<file path="src/rtl/tipi_pkg.sv">
// Shared TIPI definitions: mode codes, link states and the Pi pin bundle.
package tipi_pkg;

  localparam int unsigned NIB_W  = 4;
  localparam int unsigned BYTE_W = 8;
  localparam int unsigned CNT_W  = 16;

  typedef enum logic [NIB_W-1:0] {
    MODE_RD_TD = 4'h0,
    MODE_RD_TC = 4'h1,
    MODE_WR_RD = 4'h2,
    MODE_WR_RC = 4'h3
  } tipi_mode_e;

  typedef enum logic [2:0] {
    ST_MODE  = 3'd0,
    ST_RD_HI = 3'd1,
    ST_RD_LO = 3'd2,
    ST_WR_HI = 3'd3,
    ST_WR_LO = 3'd4,
    ST_ERR   = 3'd5
  } tipi_state_e;

  typedef struct packed {
    logic             clk;
    logic             nibrst;
    logic [0:NIB_W-1] nib;
  } pi_pins_t;

endpackage

</file>
<file path="src/rtl/tipi_sync.sv">
// Multi-stage synchronizer moving a bundle of asynchronous pins into clk in lockstep.
module tipi_sync #(
  parameter int unsigned WIDTH  = 1,
  parameter int unsigned STAGES = 2
) (
  input  logic             clk,
  input  logic             rst_n,
  input  logic [WIDTH-1:0] d,
  output logic [WIDTH-1:0] q
);

  logic [WIDTH-1:0] stage_q [STAGES];
  logic [WIDTH-1:0] stage_d [STAGES];

  always_comb begin
    stage_d[0] = d;
    for (int unsigned i = 1; i < STAGES; i++) begin
      stage_d[i] = stage_q[i-1];
    end
  end

  always_ff @(posedge clk) begin
    if (!rst_n) begin
      for (int unsigned i = 0; i < STAGES; i++) begin
        stage_q[i] <= '0;
      end
    end else begin
      for (int unsigned i = 0; i < STAGES; i++) begin
        stage_q[i] <= stage_d[i];
      end
    end
  end

  assign q = stage_q[STAGES-1];

endmodule

</file>
<file path="src/rtl/tipi_pi_link.sv">
// Raspberry Pi nibble link: reads TD/TC out and writes RD/RC in, four bits per Pi strobe.
module tipi_pi_link
  import tipi_pkg::*;
#(
  parameter int unsigned      SYNC_STAGES = 2,
  parameter logic [CNT_W-1:0] LED_HOLD    = 16'd50000
) (
  input  logic              clk,
  input  logic              rst_n,
  input  logic              r_clk,
  input  logic              r_nibrst,
  input  logic [0:NIB_W-1]  r_nib_in,
  output logic [0:NIB_W-1]  r_nib_out,
  output logic              r_nib_oe,
  input  logic [0:BYTE_W-1] td,
  input  logic [0:BYTE_W-1] tc,
  output logic [0:BYTE_W-1] rd,
  output logic [0:BYTE_W-1] rc,
  output logic              rd_wr,
  output logic              rc_wr,
  output logic              act
);

  pi_pins_t pins_in;
  pi_pins_t pins_s;

  always_comb begin
    pins_in        = '0;
    pins_in.clk    = r_clk;
    pins_in.nibrst = r_nibrst;
    pins_in.nib    = r_nib_in;
  end

  tipi_sync #(
    .WIDTH  ($bits(pi_pins_t)),
    .STAGES (SYNC_STAGES)
  ) u_sync (
    .clk   (clk),
    .rst_n (rst_n),
    .d     (pins_in),
    .q     (pins_s)
  );

  tipi_state_e       state_q, state_d;
  logic              clk_prev_q, clk_prev_d;
  logic [0:BYTE_W-1] hold_q, hold_d;
  logic [0:NIB_W-1]  stg_q, stg_d;
  logic              wr_rc_q, wr_rc_d;
  logic [0:BYTE_W-1] rd_q, rd_d;
  logic [0:BYTE_W-1] rc_q, rc_d;
  logic              rd_wr_q, rd_wr_d;
  logic              rc_wr_q, rc_wr_d;
  logic [0:NIB_W-1]  nib_out_q, nib_out_d;
  logic              nib_oe_q, nib_oe_d;
  logic [CNT_W-1:0]  cnt_q, cnt_d;
  logic              act_q, act_d;
  logic              pi_edge_c;
  logic              done_c;

  assign pi_edge_c = pins_s.clk & ~clk_prev_q;

  // Protocol FSM: one action per synchronized strobe edge; nibble reset wins over everything.
  always_comb begin
    state_d    = state_q;
    clk_prev_d = pins_s.clk;
    hold_d     = hold_q;
    stg_d      = stg_q;
    wr_rc_d    = wr_rc_q;
    rd_d       = rd_q;
    rc_d       = rc_q;
    rd_wr_d    = 1'b0;
    rc_wr_d    = 1'b0;
    done_c     = 1'b0;

    if (pins_s.nibrst) begin
      state_d = ST_MODE;
    end else if (pi_edge_c) begin
      unique case (state_q)
        ST_MODE: begin
          case (pins_s.nib)
            MODE_RD_TD: begin
              hold_d  = td;
              state_d = ST_RD_HI;
            end
            MODE_RD_TC: begin
              hold_d  = tc;
              state_d = ST_RD_HI;
            end
            MODE_WR_RD: begin
              wr_rc_d = 1'b0;
              state_d = ST_WR_HI;
            end
            MODE_WR_RC: begin
              wr_rc_d = 1'b1;
              state_d = ST_WR_HI;
            end
            default: state_d = ST_ERR;
          endcase
        end
        ST_RD_HI: state_d = ST_RD_LO;
        ST_RD_LO: begin
          done_c  = 1'b1;
          state_d = ST_MODE;
        end
        ST_WR_HI: begin
          stg_d   = pins_s.nib;
          state_d = ST_WR_LO;
        end
        ST_WR_LO: begin
          if (wr_rc_q) begin
            rc_d    = {stg_q, pins_s.nib};
            rc_wr_d = 1'b1;
          end else begin
            rd_d    = {stg_q, pins_s.nib};
            rd_wr_d = 1'b1;
          end
          done_c  = 1'b1;
          state_d = ST_MODE;
        end
        ST_ERR:  state_d = ST_ERR;
        default: state_d = ST_MODE;
      endcase
    end

    nib_oe_d  = 1'b0;
    nib_out_d = '0;
    if (state_d == ST_RD_HI) begin
      nib_oe_d  = 1'b1;
      nib_out_d = hold_d[0:3];
    end else if (state_d == ST_RD_LO) begin
      nib_oe_d  = 1'b1;
      nib_out_d = hold_d[4:7];
    end

    // Activity hold counter: reload on completion, otherwise count down to zero.
    if (done_c) begin
      cnt_d = LED_HOLD;
    end else if (cnt_q != '0) begin
      cnt_d = cnt_q - CNT_W'(1);
    end else begin
      cnt_d = '0;
    end
    act_d = (cnt_d != '0);
  end

  always_ff @(posedge clk) begin
    if (!rst_n) begin
      state_q    <= ST_MODE;
      clk_prev_q <= 1'b0;
      hold_q     <= '0;
      stg_q      <= '0;
      wr_rc_q    <= 1'b0;
      rd_q       <= '0;
      rc_q       <= '0;
      rd_wr_q    <= 1'b0;
      rc_wr_q    <= 1'b0;
      nib_out_q  <= '0;
      nib_oe_q   <= 1'b0;
      cnt_q      <= '0;
      act_q      <= 1'b0;
    end else begin
      state_q    <= state_d;
      clk_prev_q <= clk_prev_d;
      hold_q     <= hold_d;
      stg_q      <= stg_d;
      wr_rc_q    <= wr_rc_d;
      rd_q       <= rd_d;
      rc_q       <= rc_d;
      rd_wr_q    <= rd_wr_d;
      rc_wr_q    <= rc_wr_d;
      nib_out_q  <= nib_out_d;
      nib_oe_q   <= nib_oe_d;
      cnt_q      <= cnt_d;
      act_q      <= act_d;
    end
  end

  assign r_nib_out = nib_out_q;
  assign r_nib_oe  = nib_oe_q;
  assign rd        = rd_q;
  assign rc        = rc_q;
  assign rd_wr     = rd_wr_q;
  assign rc_wr     = rc_wr_q;
  assign act       = act_q;

endmodule

</file>
<file path="config.mk">
export PLATFORM = asap7
export DESIGN_NAME = tipi_pi_link
export DESIGN_NICKNAME = d
export VERILOG_FILES = /design/src/rtl/tipi_pkg.sv /design/src/rtl/tipi_sync.sv /design/src/rtl/tipi_pi_link.sv
export SDC_FILE = /design/constraint.sdc
export NUM_CORES = 1
export LEC_CHECK = 0
export BUFFER_PORTS_ARGS = -buffer_cell BUFx2_ASAP7_75t_R
export CORE_MARGIN = 1.5
export CORE_UTILIZATION = 40
export CORNER = WC
export CTS_BUF_LIST = BUFx4_ASAP7_75t_R
export CTS_CLUSTER_SIZE = 24
export DETAILED_ROUTE_END_ITERATION = 8
export PLACE_DENSITY_LB_ADDON = 0.15
export RECOVER_POWER = 100
export SLEW_MARGIN = 5
export SYNTH_ARGS = -nofsm -noshare
export SYNTH_HDL_FRONTEND = slang
export SYNTH_SLANG_ARGS = --single-unit
</file>
<file path="constraint.sdc">
# times in ps, capacitances in fF
create_clock -name clk -period 1146 [get_ports clk]
set_input_delay 229.2 -clock clk [delete_from_list [all_inputs] [get_ports clk]]
set_output_delay 229.2 -clock clk [all_outputs]
set_load 1 [all_outputs]
</file>
==> results by group <==
Clock tree
  – H-tree depth: 3
  – Hold buffers post-CTS: 0
  – CTS Sinks: between 60 and 70
  – Root Buffer: BUFx4
  – Longest Clk Path Bufs: 2
  – Cts bufs inserted: 9
  – Clock-pin slew on the worst setup and hold paths: 33 ps
  – Worst skew pair latency: 90 ps
  – Post_cts resized: 0
  – Setup Buffers After CTS: 0
  – CTS tree: built

Job
  – Max Cap Viol: 0

Floorplan
  – Die Ht: 13.74 um
  – Die ar.: 188.8 um2
  – Core area: about 110 um2
  – Row cnt: 39
  – Initial Utilization: 0.4099
  – I/O pin count: 48
  – Die span in x: approximately 14 um

Setup path
  – CP cell instances: AND5x2, AND5x2, AOI21x1, OA21x2, OR5x1, OA21x2
  – Critical Path Source: cnt_q[0]
  – Worst-path fanout max: 9
  – CP peak stage delay: between 100 and 150 ps
  – Slowest stage cell, crit path: DFFHQNx1
  – Critical path depth in cells: 6
  – Critical Path AT: roughly 580 ps
  – CP endpoint kind: flop
  – Reg2Reg Launch Point: cnt_q[0]
  – Crit start category: flop
  – R2r setup slk: 655 ps
  – Reg2reg path depth: 6
  – Worst Setup EP: act
  – CP required: 1232 ps
  – Reg2reg end: act
  – Crit Path Class: flop to flop
  – Worst Path Buf+Inv: 0
  – Critical path's top delay family: simple AND/OR/NAND/NOR gates

STA
  – Fin. max-slew vios: 0
  – RSZ-0062 raised after global routing: no
  – Hold Violations, Final: 0
  – Minimum clock period: 491.1 ps
  – Worst-margin pin slew: 224.3 ps
  – Slew HR: 0.2992
  – Final period util: 0.4285
  – Clock skew: between 6 and 7 ps
  – Setup TNS: 0 ps
  – FMAX: between 2 and 2.5 GHz
  – Final setup vio count: 0

Finish
  – Area delta synth->final: 7.361%
  – Final nets: 394
  – Core Util, Final: 0.4400
  – Fillers: 598
  – Layout cell share with drive strength beyond 1: 0.4332
  – Ant. Diodes: 0

Synthesis
  – Synth Warn #: 1
  – Register area share after synthesis: 0.4360
  – Synth cell types: 29
  – Adder-Cell Fraction of Synth Area: 0
  – Number of synthesized register bits: around 70
  – Synthesized Nets: about 380
  – Complex-gate fraction of the synthesized area: 0.1602
  – Post-Syn Instances: between 300 and 400
  – Xor and xnor area share after synthesis: 0.03823
  – Simple-gate share of the synthesized area: 0.2385
  – Synth Cell Area: around 46 um2
  – Asr flop ratio synth: 0
  – Main synth FF type: DFFHQNx1
  – Largest family of logic cells by synthesized area: simple AND/OR/NAND/NOR gates
  – Syn avg cell area: ~0.13 um2

Drt
  – Remaining DRCs: 0
  – Drt via density: roughly 6.1
  – ANT nets after route: 0
  – Total routed wirelength: about 740 um
  – Vias: roughly 2.7k
  – Drt wl/cell: 1.637 um
  – Drt initial violations: 62
  – DRT Pass-1 Iters: 4

Power
  – Leakage power of the design: between 0.6 and 0.7 uW
  – PD cells: just under 3000 nW/um2
  – VDD IR max: about 910 uV

GRT
  – Total gr overflow: 0
  – Vias in the first global route: approximately 2.6k
  – GRT Total Usage: 0.04823
  – Global-route wire length before repair: 1204 um
  – Largest net degree at the start of global routing: 38

Placement
  – GPL Wtd Cong: ~0.55
  – Port Buffers: between 40 and 50
  – Post-DP HPWL: 528.2 um

Hold path
  – Hold path depth: 2
  – Min-Delay Path Class: flop to flop

Outcome
  – Status: complete, no violations
==> layout by cell type (no fill, tap or decap) <==
cell,netlist,final
XNOR2x2,8,8
AO21x1,12,12
OAI21x1,2,2
AND3x2,1,1
DFFHQNx1,69,69
OR5x1,2,2
BUFx4,0,10
AO22x2,4,3
NOR3x1,1,1
AND2x2,35,35
AND4x2,3,3
AND3x1,15,15
AO22x1,1,2
NAND2x1,36,36
INVx1,49,49
AO32x1,1,1
OA31x2,1,1
AOI21x1,2,2
XOR2x2,3,3
INVx3,0,3
NOR2x1,5,5
INVx2,0,2
AND4x1,7,7
AND5x1,3,3
OR4x1,2,2
BUFx2,35,48
OA211x2,30,30
AND5x2,2,2
OR3x1,4,4
OA21x2,13,13
==> metal layers <==
layer	vias to the layer above	wire length [um]	part of all wire	global-route usage
M1	1174	-	-	-
M7	-	0	0	0
M5	0	39	0.053	0.02307
M3	124	318	0.43	0.08480
M4	38	41	0.055	0.01649
M2	1407	341	0.46	0.1135
M6	0	0	0	0
==> Yosys cell counts, types with 2 or more instances <==
library cell / n / area [um2]
AND3x1: 15 / 1.312
NAND2x1: 36 / 3.149
AND4x2: 3 / 0.3499
BUFx2: 35 / 2.552
OA21x2: 13 / 1.327
NOR2x1: 5 / 0.4374
AO22x2: 4 / 0.5832
XOR2x2: 3 / 0.4811
OR3x1: 4 / 0.3499
AND5x2: 2 / 0.5832
OAI21x1: 2 / 0.2333
OA211x2: 30 / 3.499
AND2x2: 35 / 3.062
XNOR2x2: 8 / 1.283
AND4x1: 7 / 0.7144
AND5x1: 3 / 0.3499
AO21x1: 12 / 1.050
AOI21x1: 2 / 0.2333
OR4x1: 2 / 0.2041
BUFx6f: 2 / 0.2916
DFFHQNx1: 69 / 20.12
OR5x1: 2 / 0.2333
INVx1: 49 / 2.143
BUFx3: 10 / 0.8748
==> state kept, by name (all words and copies together) (netlist names) <==
register,flops
act,1
clk_prev_q,1
cnt_q,16
hold_q,8
r_nib_oe,1
r_nib_out,4
rc,8
rc_wr,1
rd,8
rd_wr,1
state_q,3
stg_q,4
u_sync.stage_q,12
wr_rc_q,1
==> where the power goes <==
part	total [uW]	internal, uW	switching [uW]
clock	32.4	13.5	18.9
combinational	45.9	27.8	17.6
sequential	69.0	63.6	5.24
==> logic make-up after synthesis <==
family                 after synthesis
AO/OA/AOI/OAI                       66
XOR/XNOR                            11
buffers and inverters               96
flip-flops                          69
AND/OR/NAND/NOR                    116
==> worst min-delay path, stage by stage, from the launching register on <==
cell,delay [ps]
DFFHQNx1,74
INVx1,12
AND2x2,28
==> cell type report <==
| class | count | area (um2) | share of cell area |
|---|---|---|---|
| flip-flops and latches | 69 | 20.12 | 0.4061 |
| inverters | 49 | 2.143 | 0.04326 |
| well taps | 78 | 2.274 | 0.04591 |
| repair buffers | 48 | 3.499 | 0.07063 |
| clock inverters | 5 | 0.3353 | 0.006769 |
| multi-input cells | 193 | 20.15 | 0.4067 |
| clock buffers | 10 | 1.021 | 0.02060 |
==> per-stage QoR <==
stage | cells | setup slack, ps | hold WS, ps | area [um2] | total power, uW
global placement | 437 | 596.4 | 90.49 | 48.20 | 117.3
CTS | 452 | 650.9 | 87.60 | 49.56 | 148.3
floorplan | 358 | 694.3 | 90.04 | 46.15 | 113.6
detailed placement | 437 | 591.3 | 90.92 | 48.20 | 117.3
finish | 452 | 654.9 | 85.68 | 49.54 | 147.3
global route | 452 | 634.1 | 91.63 | 49.54 | 152.3
==> worst min-delay path by stage <==
stage	start	to	slack (ps)
after floorplan	u_sync.stage_q[0][4]	u_sync.stage_q[0][10]	90
after global placement	u_sync.stage_q[0][0]	u_sync.stage_q[0][6]	90
after detailed placement	u_sync.stage_q[0][5]	u_sync.stage_q[0][11]	91
after CTS	u_sync.stage_q[0][0]	u_sync.stage_q[0][6]	88
after global routing	u_sync.stage_q[0][0]	u_sync.stage_q[0][6]	92
final	u_sync.stage_q[0][0]	u_sync.stage_q[0][6]	86
(Power assumes the default switching activity.)
